$ cat src/rtl/tx_lp_hs_seq_pkg.sv
// Shared D-PHY lane definitions: sequencer states, LP line codes and default timings.
package dphy_pkg;

  typedef enum logic [2:0] {
    ST_STOP     = 3'd0,
    ST_HS_RQST  = 3'd1,
    ST_HS_PRPR  = 3'd2,
    ST_HS_ZERO  = 3'd3,
    ST_HS_SYNC  = 3'd4,
    ST_HS_DATA  = 3'd5,
    ST_HS_TRAIL = 3'd6,
    ST_HS_EXIT  = 3'd7
  } seq_state_e;

  localparam logic [1:0] LP11 = 2'b11;
  localparam logic [1:0] LP01 = 2'b01;
  localparam logic [1:0] LP00 = 2'b00;

  localparam logic [7:0] SYNC_BYTE_DEF = 8'hB8;

  localparam int T_LPX_DEF        = 2;
  localparam int T_HS_PREPARE_DEF = 2;
  localparam int T_HS_ZERO_DEF    = 6;
  localparam int T_HS_TRAIL_DEF   = 3;
  localparam int T_HS_EXIT_DEF    = 4;

  // A count is usable only if its N-1 reload value fits the timer.
  function automatic bit t_ok(input int t, input int cnt_w);
    return (t >= 1) && (t < (1 << cnt_w));
  endfunction

endpackage

$ cat src/rtl/tx_lp_hs_seq_if.sv
// Lane-side bundle between a burst source (master) and the LP/HS sequencer (slave).
interface tx_lp_hs_seq_if #(
  parameter int DATA_W = 8
);
  logic              TX_REQ;
  logic [DATA_W-1:0] TX_DATA;
  logic              TX_READY;
  logic              Dp;
  logic              Dn;
  logic              HS_EN;
  logic [DATA_W-1:0] HS_DATA;
  logic              TX_HS_END_DATA;
  logic              TX_STOP_STATE;

  modport master (
    output TX_REQ, TX_DATA,
    input  TX_READY, Dp, Dn, HS_EN, HS_DATA, TX_HS_END_DATA, TX_STOP_STATE
  );

  modport slave (
    input  TX_REQ, TX_DATA,
    output TX_READY, Dp, Dn, HS_EN, HS_DATA, TX_HS_END_DATA, TX_STOP_STATE
  );
endinterface

$ cat src/rtl/tx_lp_hs_seq_timer.sv
// Down-counting interval timer: load N-1 on state entry, zero flag marks the final cycle.
module dphy_timer #(
  parameter int CNT_W = 8
) (
  input  logic             i_clk,
  input  logic             i_rst,
  input  logic             i_load,
  input  logic [CNT_W-1:0] i_load_val,
  output logic             o_zero
);
  logic [CNT_W-1:0] r_cnt;

  always_ff @(posedge i_clk) begin
    if (i_rst) begin
      r_cnt <= '0;
    end else if (i_load) begin
      r_cnt <= i_load_val;
    end else if (r_cnt != '0) begin
      r_cnt <= r_cnt - 1'b1;
    end
  end

  assign o_zero = (r_cnt == '0);
endmodule

$ cat src/rtl/tx_lp_hs_seq.sv
// D-PHY TX data-lane burst sequencer: STOP > RQST > PRPR > ZERO > SYNC > DATA > TRAIL > EXIT.
// Line outputs are Moore decodes of the state; HS_DATA is a register loaded for the next state.
module tx_lp_hs_seq
  import dphy_pkg::*;
#(
  parameter int         DATA_W       = 8,
  parameter int         CNT_W        = 8,
  parameter int         T_LPX        = T_LPX_DEF,
  parameter int         T_HS_PREPARE = T_HS_PREPARE_DEF,
  parameter int         T_HS_ZERO    = T_HS_ZERO_DEF,
  parameter int         T_HS_TRAIL   = T_HS_TRAIL_DEF,
  parameter int         T_HS_EXIT    = T_HS_EXIT_DEF,
  parameter logic [7:0] SYNC_BYTE    = SYNC_BYTE_DEF
) (
  input logic          TX_BYTE_clk,
  input logic          TX_rst,
  tx_lp_hs_seq_if.slave lane
);

  if (DATA_W != 8 && DATA_W != 16) begin : g_bad_data_w
    $error("tx_lp_hs_seq: DATA_W must be 8 or 16");
  end
  if (!t_ok(T_LPX, CNT_W) || !t_ok(T_HS_PREPARE, CNT_W) || !t_ok(T_HS_ZERO, CNT_W) ||
      !t_ok(T_HS_TRAIL, CNT_W) || !t_ok(T_HS_EXIT, CNT_W)) begin : g_bad_timing
    $error("tx_lp_hs_seq: every T_* must be in 1 .. 2**CNT_W-1");
  end

  seq_state_e        r_state, w_state_nxt;
  logic [DATA_W-1:0] r_hs_data, w_hs_data_nxt;
  logic              w_tmr_zero, w_tmr_load;
  logic [CNT_W-1:0]  w_tmr_val;
  logic [1:0]        w_lp;
  logic              w_hs_en, w_ready, w_stop, w_end, w_accept;

  always_ff @(posedge TX_BYTE_clk) begin
    if (TX_rst) begin
      r_state   <= ST_STOP;
      r_hs_data <= '0;
    end else begin
      r_state   <= w_state_nxt;
      r_hs_data <= w_hs_data_nxt;
    end
  end

  always_comb begin
    w_state_nxt = ST_STOP;
    w_lp        = LP11;
    w_hs_en     = 1'b0;
    w_ready     = 1'b0;
    w_stop      = 1'b0;
    w_end       = 1'b0;
    case (r_state)
      ST_STOP: begin
        w_stop      = 1'b1;
        w_state_nxt = lane.TX_REQ ? ST_HS_RQST : ST_STOP;
      end
      ST_HS_RQST: begin
        w_lp        = LP01;
        w_state_nxt = w_tmr_zero ? ST_HS_PRPR : ST_HS_RQST;
      end
      ST_HS_PRPR: begin
        w_lp        = LP00;
        w_state_nxt = w_tmr_zero ? ST_HS_ZERO : ST_HS_PRPR;
      end
      ST_HS_ZERO: begin
        w_lp        = LP00;
        w_hs_en     = 1'b1;
        w_state_nxt = w_tmr_zero ? ST_HS_SYNC : ST_HS_ZERO;
      end
      ST_HS_SYNC, ST_HS_DATA: begin
        w_lp        = LP00;
        w_hs_en     = 1'b1;
        w_ready     = 1'b1;
        w_state_nxt = lane.TX_REQ ? ST_HS_DATA : ST_HS_TRAIL;
      end
      ST_HS_TRAIL: begin
        w_lp        = LP00;
        w_hs_en     = 1'b1;
        w_state_nxt = w_tmr_zero ? ST_HS_EXIT : ST_HS_TRAIL;
      end
      ST_HS_EXIT: begin
        w_end       = w_tmr_zero;
        w_state_nxt = w_tmr_zero ? ST_STOP : ST_HS_EXIT;
      end
      default: w_state_nxt = ST_STOP;
    endcase
  end

  assign w_accept   = w_ready & lane.TX_REQ;
  assign w_tmr_load = (w_state_nxt != r_state);

  always_comb begin
    w_tmr_val = '0;
    case (w_state_nxt)
      ST_HS_RQST:  w_tmr_val = CNT_W'(T_LPX - 1);
      ST_HS_PRPR:  w_tmr_val = CNT_W'(T_HS_PREPARE - 1);
      ST_HS_ZERO:  w_tmr_val = CNT_W'(T_HS_ZERO - 1);
      ST_HS_TRAIL: w_tmr_val = CNT_W'(T_HS_TRAIL - 1);
      ST_HS_EXIT:  w_tmr_val = CNT_W'(T_HS_EXIT - 1);
      default:     w_tmr_val = '0;
    endcase
  end

  // Trail fills with the complement of the last transmitted MSB, held for the whole trail.
  always_comb begin
    w_hs_data_nxt = '0;
    case (w_state_nxt)
      ST_HS_SYNC:  w_hs_data_nxt = DATA_W'(SYNC_BYTE);
      ST_HS_DATA:  w_hs_data_nxt = w_accept ? lane.TX_DATA : r_hs_data;
      ST_HS_TRAIL: w_hs_data_nxt = (r_state == ST_HS_TRAIL) ? r_hs_data
                                                             : {DATA_W{~r_hs_data[DATA_W-1]}};
      default:     w_hs_data_nxt = '0;
    endcase
  end

  dphy_timer #(.CNT_W(CNT_W)) u_timer (
    .i_clk      (TX_BYTE_clk),
    .i_rst      (TX_rst),
    .i_load     (w_tmr_load),
    .i_load_val (w_tmr_val),
    .o_zero     (w_tmr_zero)
  );

  assign lane.Dp             = w_lp[1];
  assign lane.Dn             = w_lp[0];
  assign lane.HS_EN          = w_hs_en;
  assign lane.HS_DATA        = r_hs_data;
  assign lane.TX_READY       = w_ready;
  assign lane.TX_HS_END_DATA = w_end;
  assign lane.TX_STOP_STATE  = w_stop;

endmodule
$ cat src/flat_wrapper.sv
// flat-port wrapper written by rule: the top's interface ports become plain ports
module tx_lp_hs_seq_flat import dphy_pkg::*;
#(
  parameter int         DATA_W       = 8,
  parameter int         CNT_W        = 8,
  parameter int         T_LPX        = T_LPX_DEF,
  parameter int         T_HS_PREPARE = T_HS_PREPARE_DEF,
  parameter int         T_HS_ZERO    = T_HS_ZERO_DEF,
  parameter int         T_HS_TRAIL   = T_HS_TRAIL_DEF,
  parameter int         T_HS_EXIT    = T_HS_EXIT_DEF,
  parameter logic [7:0] SYNC_BYTE    = SYNC_BYTE_DEF
)
  (TX_BYTE_clk, TX_rst, lane_TX_REQ, lane_TX_DATA, lane_TX_READY, lane_Dp, lane_Dn, lane_HS_EN, lane_HS_DATA, lane_TX_HS_END_DATA, lane_TX_STOP_STATE);
  tx_lp_hs_seq_if #(.DATA_W(DATA_W)) lane_i ();
  input logic TX_BYTE_clk;
  input logic TX_rst;
  input wire logic [$bits(lane_i.TX_REQ)-1:0] lane_TX_REQ;
  input wire logic [$bits(lane_i.TX_DATA)-1:0] lane_TX_DATA;
  output wire logic [$bits(lane_i.TX_READY)-1:0] lane_TX_READY;
  output wire logic [$bits(lane_i.Dp)-1:0] lane_Dp;
  output wire logic [$bits(lane_i.Dn)-1:0] lane_Dn;
  output wire logic [$bits(lane_i.HS_EN)-1:0] lane_HS_EN;
  output wire logic [$bits(lane_i.HS_DATA)-1:0] lane_HS_DATA;
  output wire logic [$bits(lane_i.TX_HS_END_DATA)-1:0] lane_TX_HS_END_DATA;
  output wire logic [$bits(lane_i.TX_STOP_STATE)-1:0] lane_TX_STOP_STATE;
  assign lane_i.TX_REQ = lane_TX_REQ;
  assign lane_i.TX_DATA = lane_TX_DATA;
  assign lane_TX_READY = lane_i.TX_READY;
  assign lane_Dp = lane_i.Dp;
  assign lane_Dn = lane_i.Dn;
  assign lane_HS_EN = lane_i.HS_EN;
  assign lane_HS_DATA = lane_i.HS_DATA;
  assign lane_TX_HS_END_DATA = lane_i.TX_HS_END_DATA;
  assign lane_TX_STOP_STATE = lane_i.TX_STOP_STATE;
  tx_lp_hs_seq #(.DATA_W(DATA_W), .CNT_W(CNT_W), .T_LPX(T_LPX), .T_HS_PREPARE(T_HS_PREPARE), .T_HS_ZERO(T_HS_ZERO), .T_HS_TRAIL(T_HS_TRAIL), .T_HS_EXIT(T_HS_EXIT), .SYNC_BYTE(SYNC_BYTE)) u_core (.TX_BYTE_clk(TX_BYTE_clk), .TX_rst(TX_rst), .lane(lane_i));
endmodule
$ cat config.mk
export PLATFORM = asap7
export DESIGN_NAME = tx_lp_hs_seq_flat
export DESIGN_NICKNAME = d
export VERILOG_FILES = /design/src/rtl/tx_lp_hs_seq_pkg.sv /design/src/rtl/tx_lp_hs_seq_if.sv /design/src/rtl/tx_lp_hs_seq_timer.sv /design/src/rtl/tx_lp_hs_seq.sv /design/src/flat_wrapper.sv
export SDC_FILE = /design/constraint.sdc
export NUM_CORES = 1
export LEC_CHECK = 0
export ABC_AREA = 1
export BUFFER_PORTS_ARGS = -buffer_cell BUFx2_ASAP7_75t_R
export CAP_MARGIN = 10
export CORE_MARGIN = 1
export CORE_UTILIZATION = 30
export CORNER = BC
export CTS_CLUSTER_SIZE = 28
export DETAILED_ROUTE_END_ITERATION = 7
export PLACE_DENSITY_LB_ADDON = 0.25
export SLEW_MARGIN = 10
export SYNTH_ARGS = -nofsm -noshare
export SYNTH_HDL_FRONTEND = slang
export SYNTH_SLANG_ARGS = --single-unit
$ cat constraint.sdc
# times in ps, capacitances in fF
create_clock -name TX_BYTE_clk -period 470 [get_ports TX_BYTE_clk]
set_input_delay 94 -clock TX_BYTE_clk [delete_from_list [all_inputs] [get_ports TX_BYTE_clk]]
set_output_delay 94 -clock TX_BYTE_clk [all_outputs]
set_load 0.5 [all_outputs]
==> results.yml, run 1 <==
outcome:
  outcome: "completed"
timing:
  max-slew-margin-rel_pct: 63.0
  timing.final.max_slew_violations: 0
  setup_repair_after_global_routing_missed_its_margin: "no"
  layout_min_cycle_time_ps: 293
  transition_time_of_the_tightest_slew_check_pin_ps: 118
  clock_skew_ps: 2.75
  fmax_mhz: 3420
  setup_viol: 0
  finalHoldViolations: 0
  finalCritPeriodShare_pct: 62.2
  totalNegativeSetupSlack_ps: 0
route:
  antenna_left: 0
  routed_wirelength_um: 354
  detail_route.drc_violations: 0
  drt_pre_antenna_iters: 2
  via_density_per_instance: 5.34
  number_of_drc_markers_after_the_initial_detailed_route_iteration: 29
  route.vias.total: 1382
  post_drt_wl_per_cell_um: 1.37
synth:
  ys_ff_latch: 19
  syn_area_um2: 21.4
  synth_nets: 187
  syn_inst: 176
  ys.warnings.count: 1
  synthesis.area_per_instance_um2: 0.122
  yosysSeqAreaShare_pct: 25.9
  synth_cell_types: 24
placed_design:
  port_buffer_cells: 24
  globalplace.congestion: 0.544
  dpl.cell_count: 255
  place_hpwl_um: 297
setup_path:
  timing.critical_path.from_type: "flop"
  setup.worst_path.end_class: "output port"
  r2r_cells: 10
  r2r-end: "u_core.lane.HS_DATA[6]$_SDFFE_PP0P_"
  regToRegStartpoint: "u_core.r_state[1]$_SDFF_PP0_"
  crit_arrival_ps: 199
  required_ps: 376
  timing_worst_setup_path_type: "flop to output port"
  critical_path.startpoint: "u_core.r_state[1]$_SDFF_PP0_"
  critPathMaxFanout: 7
  worst_reg_to_reg_setup_slack_ps: 207
  setup.worst_path.end: "lane_Dn"
global_routing:
  grt_overflow_total: 0
  global_routing_m4_resource_utilization_pct: 0.734
  use_m2_pct: 9.95
  first_global_vias: 1418
  grt_first_pass_wirelength_um: 611
  globalRoutem3Util_pct: 7.84
  busiest_layer: "M2"
  grt_util_all_layers_pct: 4.29
  grt_start_max_net_pins: 17
cts:
  post_cts_resize_count: 0
  clockBufferDepth: 2
  cts_max_level: 1
  cts_tree: "built"
  clock_latency_reported_for_the_late_side_of_the_worst_skew_pair_ps: 35
  postCtsSetupRepairBufs: 0
  clock-root-buffer: "BUFx2_ASAP7_75t_R"
  cts-hold-fix-buffers: 0
  numCtsBuffers: 3
  count_of_clock_tree_sinks: 19
  clk_transition_reported_paths_ps: 26
floorplan:
  core-area_um2: 67.8
  rows: 30
  die_x_um: 10.4
  io-pin-count: 25
  start_util_pct: 31.5
  die-area_um2: 109
  die_y_um: 10.4
flow_run:
  timing.max_cap.violations: 0
finish:
  diodes: 0
  layout.cells.most_common: "BUFx2_ASAP7_75t_R"
  area.growth.synth_to_final_pct: 15.0
  fin_nets: 211
  post_route_cells_drive_above_1_share_pct: 33.2
  layout_common_cells: "BUFx2_ASAP7_75t_R (28), INVx1_ASAP7_75t_R (24), NAND2x1_ASAP7_75t_R (21), NOR2x1_ASAP7_75t_R (20)"
  layout.cells.non_filler: 259
min_path:
  min-delay-path-class: "flop to flop"
==> worst max-delay path, cell delays in order (launching register included) <==
cell and delay, ps:
DFFHQNx1_ASAP7_75t_R 63, NOR2x1_ASAP7_75t_R 26, NAND2x1_ASAP7_75t_R 26, INVx1_ASAP7_75t_R 15
AO21x1_ASAP7_75t_R 19, BUFx2_ASAP7_75t_R 14
==> metrics by stage <==
stage / worst slack (ps) / utilization [%] / hold WS (ps) / instance area [um^2]
3_3_place_gp: 184 / 35.8 / 44.8 / 24.3
6_report: 177 / 36.3 / 45.6 / 24.6
3_5_place_dp: 181 / 35.8 / 44.6 / 24.3
5_1_grt: 168 / 36.3 / 48.8 / 24.6
4_1_cts: 177 / 36.3 / 46.1 / 24.6
2_1_floorplan: 210 / - / 43.2 / 21.4
==> worst min path at each step <==
stage	cells past startpoint	startpoint	endpoint	slack, ps
6_report	1	u_core.u_timer.r_cnt[7]$_SDFFE_PP0P_	u_core.u_timer.r_cnt[7]$_SDFFE_PP0P_	46
5_1_grt	1	u_core.u_timer.r_cnt[7]$_SDFFE_PP0P_	u_core.u_timer.r_cnt[7]$_SDFFE_PP0P_	49
4_1_cts	1	u_core.u_timer.r_cnt[7]$_SDFFE_PP0P_	u_core.u_timer.r_cnt[7]$_SDFFE_PP0P_	46
3_5_place_dp	1	u_core.u_timer.r_cnt[7]$_SDFFE_PP0P_	u_core.u_timer.r_cnt[7]$_SDFFE_PP0P_	45
3_3_place_gp	1	u_core.u_timer.r_cnt[7]$_SDFFE_PP0P_	u_core.u_timer.r_cnt[7]$_SDFFE_PP0P_	45
2_1_floorplan	1	u_core.u_timer.r_cnt[7]$_SDFFE_PP0P_	u_core.u_timer.r_cnt[7]$_SDFFE_PP0P_	43
==> synth_stat cells <==
cell	instances	area (um^2)
NOR2x1_ASAP7_75t_R	20	1.75
BUFx4f_ASAP7_75t_R	1	0.117
INVx1_ASAP7_75t_R	24	1.05
DFFHQNx1_ASAP7_75t_R	19	5.54
BUFx3_ASAP7_75t_R	2	0.175
XNOR2x2_ASAP7_75t_R	1	0.160
AND3x1_ASAP7_75t_R	5	0.437
NAND2x1_ASAP7_75t_R	21	1.84
NOR3x1_ASAP7_75t_R	1	0.160
AOI21x1_ASAP7_75t_R	14	1.63
INVx2_ASAP7_75t_R	2	0.117
NAND2x2_ASAP7_75t_R	7	1.02
OAI21x1_ASAP7_75t_R	19	2.22
XOR2x2_ASAP7_75t_R	8	1.28
NAND3x1_ASAP7_75t_R	4	0.642
INVx4_ASAP7_75t_R	1	0.0875
NOR2x2_ASAP7_75t_R	6	0.875
BUFx6f_ASAP7_75t_R	2	0.292
AND2x2_ASAP7_75t_R	8	0.700
AND4x1_ASAP7_75t_R	1	0.102
NAND3x2_ASAP7_75t_R	1	0.292
AOI22x1_ASAP7_75t_R	1	0.146
AO21x1_ASAP7_75t_R	4	0.350
OA21x2_ASAP7_75t_R	4	0.408
==> cells by family after synthesis <==
logic type / synth area share [%]
buffers and inverters: 8.59
AOI/OAI and AO/OA: 22.2
DFF: 25.9
xor gates and xnor gates: 6.75
and+or+nand+nor: 36.5
==> area by class of cell <==
type	count	area, um^2
Fill cell	351	43.2
Multi-Input combinational cell	125	14.0
Sequential cell	19	5.54
Timing Repair Buffer	24	1.75
Tap cell	60	1.75
Inverter	27	1.25
Clock buffer	4	0.292
==> per-layer routing <==
metal  vias up  wire (um)  share of wire (%)
M1         596          -                  -
M2         719        159                 45
M3          42        156                 44
M4          25         12                3.4
M5           0         25                7.1
M6           0          0                  0
M7           -          0                  0
==> flip-flops by register name, summed over array words and instances, names as in the netlist <==
name / count
u_core.r_state: 3
u_core.u_timer.r_cnt: 8
u_core.lane.HS_DATA: 8
Power of run 1 is left out: the tool's default activity adds up to more than one toggle a clock period on the data nets, which glitch-free logic cannot reach.
==> run 2: changes to the inputs <==
==> constraint.sdc (replaced) <==
# times in ps, capacitances in fF
create_clock -name TX_BYTE_clk -period 300 [get_ports TX_BYTE_clk]
set_input_delay 60 -clock TX_BYTE_clk [delete_from_list [all_inputs] [get_ports TX_BYTE_clk]]
set_output_delay 60 -clock TX_BYTE_clk [all_outputs]
set_load 0.5 [all_outputs]
==> results.yml, run 2 (synthesis gave the netlist of run 1 again) <==
outcome:
  outcome: "completed"
cts:
  post_cts_resize_count: 0
  postCtsSetupRepairBufs: 0
  numCtsBuffers: 3
  cts_max_level: 1
  cts_tree: "built"
  count_of_clock_tree_sinks: 19
  cts-hold-fix-buffers: 0
  clk_transition_reported_paths_ps: 24
  clock_latency_reported_for_the_late_side_of_the_worst_skew_pair_ps: 35
  clock-root-buffer: "BUFx2_ASAP7_75t_R"
  clockBufferDepth: 2
global_routing:
  first_global_vias: 1390
  grt_overflow_total: 0
  grt_first_pass_wirelength_um: 604
  grt_util_all_layers_pct: 4.30
  grt_start_max_net_pins: 17
route:
  routed_wirelength_um: 351
  route.vias.total: 1357
  number_of_drc_markers_after_the_initial_detailed_route_iteration: 14
  drt_pre_antenna_iters: 3
  via_density_per_instance: 5.24
  detail_route.drc_violations: 0
  antenna_left: 0
  post_drt_wl_per_cell_um: 1.36
finish:
  fin_nets: 211
  layout_common_cells: "BUFx2_ASAP7_75t_R (28), INVx1_ASAP7_75t_R (24), NAND2x1_ASAP7_75t_R (21), NOR2x1_ASAP7_75t_R (20)"
  layout.cells.most_common: "BUFx2_ASAP7_75t_R"
  post_route_cells_drive_above_1_share_pct: 33.2
  area.growth.synth_to_final_pct: 15.0
  multi_input_area_um2: 14.0
  ff_latch_area_um2: 5.54
  diodes: 0
  fillers: 368
setup_path:
  timing_worst_setup_path_type: "flop to output port"
  required_ps: 240
  setup.worst_path.end_class: "output port"
  crit_arrival_ps: 195
  timing.critical_path.from_type: "flop"
  critPathMaxFanout: 7
timing:
  max-slew-margin-rel_pct: 63.8
  fmax_mhz: 3920
  transition_time_of_the_tightest_slew_check_pin_ps: 116
  totalNegativeSetupSlack_ps: 0
  timing.final.max_slew_violations: 0
  clock_skew_ps: 2.43
  setup_repair_after_global_routing_missed_its_margin: "no"
  layout_min_cycle_time_ps: 255
  finalCritPeriodShare_pct: 85.1
  whs_ps: 33.2
  setup_viol: 0
  finalHoldViolations: 0
placed_design:
  globalplace.congestion: 0.535
  place_hpwl_um: 294
  port_buffer_cells: 24
min_path:
  min-delay-path-class: "primary input to flop"
floorplan:
  die-area_um2: 109
  start_util_pct: 31.5
  die_x_um: 10.4
  die_y_um: 10.4
  io-pin-count: 25
  rows: 30
  core-area_um2: 67.8
flow_run:
  timing.max_cap.violations: 0
-- run 2: cell counts in the layout (fill, tap and decap cells not counted) --
Identical to the previous run, type by type.
-- run 2: cell type report --
class | count | area share [%]
clock buffer | 4 | 1.19
inverter | 27 | 5.10
multi-input combinational | 125 | 57.0
sequential | 19 | 22.5
tap | 60 | 7.11
timing repair buffer | 24 | 7.11
-- run 2: worst paths after layout --
check | startpoint | endpoint | slack (ps) | cells after the start
worst min-delay path | TX_rst | u_core.u_timer.r_cnt[0]$_SDFFE_PP0P_ | 33 | 2
worst max register to register | u_core.r_state[1]$_SDFF_PP0_ | u_core.lane.HS_DATA[2]$_SDFFE_PP0P_ | 46 | 10
worst max-delay path | u_core.r_state[1]$_SDFF_PP0_ | lane_Dn | 45 | 5
worst min register to register | u_core.u_timer.r_cnt[7]$_SDFFE_PP0P_ | u_core.u_timer.r_cnt[7]$_SDFFE_PP0P_ | 46 | 1
-- run 2: per-layer routing --
layer | wire (um) | vias to the layer above | global-route usage [%]
M5 | 24 | 0 | 2.29
M1 | - | 596 | -
M7 | 0 | - | 0
M4 | 14 | 24 | 1.10
M2 | 153 | 693 | 10.3
M6 | 0 | 0 | 0
M3 | 158 | 44 | 7.44
-- run 2: stage by stage --
| stage | instances | cell area, um^2 | util (%) | setup slack [ps] |
|---|---|---|---|---|
| 2_1_floorplan | 176 | 21.4 | - | 69.1 |
| 3_3_place_gp | 255 | 24.3 | 35.8 | 41.4 |
| 3_5_place_dp | 255 | 24.3 | 35.8 | 42.1 |
| 4_1_cts | 259 | 24.6 | 36.3 | 43.2 |
| 5_1_grt | 259 | 24.6 | 36.3 | 32.7 |
| 6_report | 259 | 24.6 | 36.3 | 44.7 |
-- run 2: worst max-delay path: stages (launching register included) --
cell and delay (ps):
DFFHQNx1_ASAP7_75t_R 62, NOR2x1_ASAP7_75t_R 25, NAND2x1_ASAP7_75t_R 26, INVx1_ASAP7_75t_R 15, AO21x1_ASAP7_75t_R 18, BUFx2_ASAP7_75t_R 14
Power of run 2 is left out for the same reason.
==> run 3: changes to the inputs <==
--- a/config.mk
+++ b/config.mk
@@ -5,7 +5,6 @@
 export SDC_FILE = /design/constraint.sdc
 export NUM_CORES = 1
 export LEC_CHECK = 0
-export ABC_AREA = 1
 export BUFFER_PORTS_ARGS = -buffer_cell BUFx2_ASAP7_75t_R
 export CAP_MARGIN = 10
 export CORE_MARGIN = 1
==> results.yml, run 3 <==
min_path:
  hold_path_startpoint: "TX_rst"
  hold-path-endpoint: "u_core.lane.HS_DATA[2]$_SDFFE_PP0P_"
  min-delay-path-class: "primary input to flop"
  timing.hold.worst_path_depth: 2
synth:
  synth_nets: 146
  synth_top_cell_area_share_pct: 31.4
  synthDominantAreaCellType: "DFFHQNx1_ASAP7_75t_R"
  synthesis.area_per_instance_um2: 0.131
  synth.cells.most_frequent: "DFFHQNx1_ASAP7_75t_R (19), INVx1_ASAP7_75t_R (17), AND2x2_ASAP7_75t_R (14), OA21x2_ASAP7_75t_R (10), NAND2x1_ASAP7_75t_R (8)"
  ys_top_cells_by_area: "DFFHQNx1_ASAP7_75t_R (31%), AND2x2_ASAP7_75t_R (6.9%), OA21x2_ASAP7_75t_R (5.8%)"
  async_flop_share_pct: 0
  synth-main-ff-cell: "DFFHQNx1_ASAP7_75t_R"
  ys_ff_latch: 19
  syn_area_um2: 17.7
  syn_inst: 135
  yosysSeqAreaShare_pct: 31.4
  post-synth-top-count-cell: "DFFHQNx1_ASAP7_75t_R"
  synth_cell_types: 31
  ys.warnings.count: 1
cts:
  count_of_clock_tree_sinks: 19
  postCtsSetupRepairBufs: 0
  clock_latency_reported_for_the_late_side_of_the_worst_skew_pair_ps: 36
  cts_max_level: 1
  clk_transition_reported_paths_ps: 30
  post_cts_resize_count: 0
  clock-root-buffer: "BUFx2_ASAP7_75t_R"
  cts-hold-fix-buffers: 0
  cts_tree: "built"
  numCtsBuffers: 3
  clockBufferDepth: 2
placed_design:
  post-place-ws_ps: 79.9
  dpl.cell_count: 209
  port_buffer_cells: 24
  place_hpwl_um: 261
  globalplace.congestion: 0.508
  placement.cell_area_um2: 20.5
timing:
  clock_skew_ps: 3.88
  totalNegativeSetupSlack_ps: 0
  fin_ws_ps: 36.1
  finalHoldViolations: 0
  transition_time_of_the_tightest_slew_check_pin_ps: 108
  fmax_mhz: 3790
  finalCritPeriodShare_pct: 88.0
  layout_min_cycle_time_ps: 264
  timing.final.max_slew_violations: 0
  max-slew-margin-rel_pct: 66.4
  whs_ps: 40.1
  setup_viol: 0
  setup_repair_after_global_routing_missed_its_margin: "no"
power:
  p_comb_share_pct: 46.4
  leakage_power_figure_uw: 0.0131
  power_density_nw_per_um2: 20600
  share_seq_of_total_power_pct: 32.3
  power_frac_clock_pct: 21.4
  worst_ir_drop_vdd_mv: 5.07
  p_sw_share_pct: 35.0
  cellInternalPower_uw: 283
  p_switching_uw: 152
route:
  via_density_per_instance: 6.10
  drt_pre_antenna_iters: 3
  detail_route.drc_violations: 0
  number_of_drc_markers_after_the_initial_detailed_route_iteration: 34
  post_drt_wl_per_cell_um: 1.60
  antenna_left: 0
  route.vias.total: 1300
  routed_wirelength_um: 340
finish:
  diodes: 0
  layout_common_cells: "BUFx2_ASAP7_75t_R (27), DFFHQNx1_ASAP7_75t_R (19), INVx1_ASAP7_75t_R (17), AND2x2_ASAP7_75t_R (14), OA21x2_ASAP7_75t_R (10)"
  post_route_cells_drive_above_1_share_pct: 44.6
  fillers: 265
  layout.cells.non_filler: 213
  area.growth.synth_to_final_pct: 19.5
  fin_nets: 169
  final_design_area_no_fill_um2: 21.1
  layout.cells.most_common: "BUFx2_ASAP7_75t_R"
global_routing:
  first_global_vias: 1204
  grt_util_all_layers_pct: 4.68
  grt_start_max_net_pins: 21
  grt_first_pass_wirelength_um: 546
  grt_overflow_total: 0
setup_path:
  setup.worst_path.end_class: "output port"
  crit_arrival_ps: 204
  required_ps: 240
  r2r-end: "u_core.lane.HS_DATA[4]$_SDFFE_PP0P_"
  r2r_cells: 4
  critPathMaxFanout: 20
  timing.critical_path.from_type: "flop"
  regToRegStartpoint: "u_core.r_state[2]$_SDFF_PP0_"
  timing_worst_setup_path_type: "flop to output port"
  worst_reg_to_reg_setup_slack_ps: 89
floorplan:
  core-area_um2: 57.6
  die_x_um: 9.67
  die_y_um: 9.67
  die-area_um2: 93.6
  rows: 28
  io-pin-count: 25
  start_util_pct: 30.7
flow_run:
  timing.max_cap.violations: 0
outcome:
  outcome: "completed"
[run 3: changes by cell type after synthesis, moves of 6 or more]
cell	delta
NOR2x2_ASAP7_75t_R	-6
INVx1_ASAP7_75t_R	-7
NOR2x1_ASAP7_75t_R	-14
AOI21x1_ASAP7_75t_R	-12
AND2x2_ASAP7_75t_R	+6
XOR2x2_ASAP7_75t_R	-7
OA21x2_ASAP7_75t_R	+6
AO32x1_ASAP7_75t_R	+6
NAND2x2_ASAP7_75t_R	-7
NAND2x1_ASAP7_75t_R	-13
OAI21x1_ASAP7_75t_R	-19
[run 3: through the flow]
| stage | total power [uW] | util [%] |
|---|---|---|
| 2_1_floorplan | 324 | - |
| 3_3_place_gp | 347 | 35.5 |
| 3_5_place_dp | 345 | 35.5 |
| 4_1_cts | 437 | 36.7 |
| 5_1_grt | 449 | 36.7 |
| 6_report | 436 | 36.7 |
[run 3: kinds of logic after synthesis]
group                     after synthesis  share of synthesized area [%]
DFF                                    19                           31.4
and+or+nand+nor                        49                           26.2
buffers and inverters                  23                           7.59
xor gates and xnor gates                5                           4.54
AOI/OAI and AO/OA                      39                           30.3
[run 3: power groups by stage]
stage	registers (uW)	logic (uW)	clock network, uW
floorplan	135	190	0
global placement	144	202	0
detailed placement	144	201	0
CTS	140	202	94.0
global route	142	210	96.2
finish	141	202	93.1
[run 3: worst max path at each step]
stage                                              start                   to  slack [ps]  depth (start not counted)
CTS                         u_core.r_state[2]$_SDFF_PP0_        lane_TX_READY          35                          3
floorplan           u_core.u_timer.r_cnt[0]$_SDFFE_PP0P_  lane_TX_HS_END_DATA         109                          5
detailed placement          u_core.r_state[2]$_SDFF_PP0_        lane_TX_READY          80                          3
global route                u_core.r_state[2]$_SDFF_PP0_        lane_TX_READY          28                          3
finish                      u_core.r_state[2]$_SDFF_PP0_        lane_TX_READY          36                          3
global placement    u_core.u_timer.r_cnt[5]$_SDFFE_PP0P_  lane_TX_HS_END_DATA          82                          5
[run 3: critical path, stage by stage, from the launching register on]
cell                  delay (ps)
DFFHQNx1_ASAP7_75t_R          86
INVx1_ASAP7_75t_R             39
AND2x2_ASAP7_75t_R            28
BUFx2_ASAP7_75t_R             14
[run 3: layout make-up]
type                       count  area [um^2]  share of cell area (%)
tap                           56         1.63                    7.73
sequential                    19         5.54                    26.2
clock buffer                   4        0.656                    3.11
inverter                      17        0.744                    3.52
timing repair buffer          24         1.75                    8.29
multi-input combinational     93         10.8                    51.1
[run 3: metal layers]
| metal | wire (um) | track usage (%) |
|---|---|---|
| M2 | 128 | 10.4 |
| M3 | 158 | 8.48 |
| M4 | 32 | 1.26 |
| M5 | 21 | 2.82 |
| M6 | 0 | 0 |
| M7 | 0 | 0 |
Note: power is estimated with default switching activity, not from simulation.
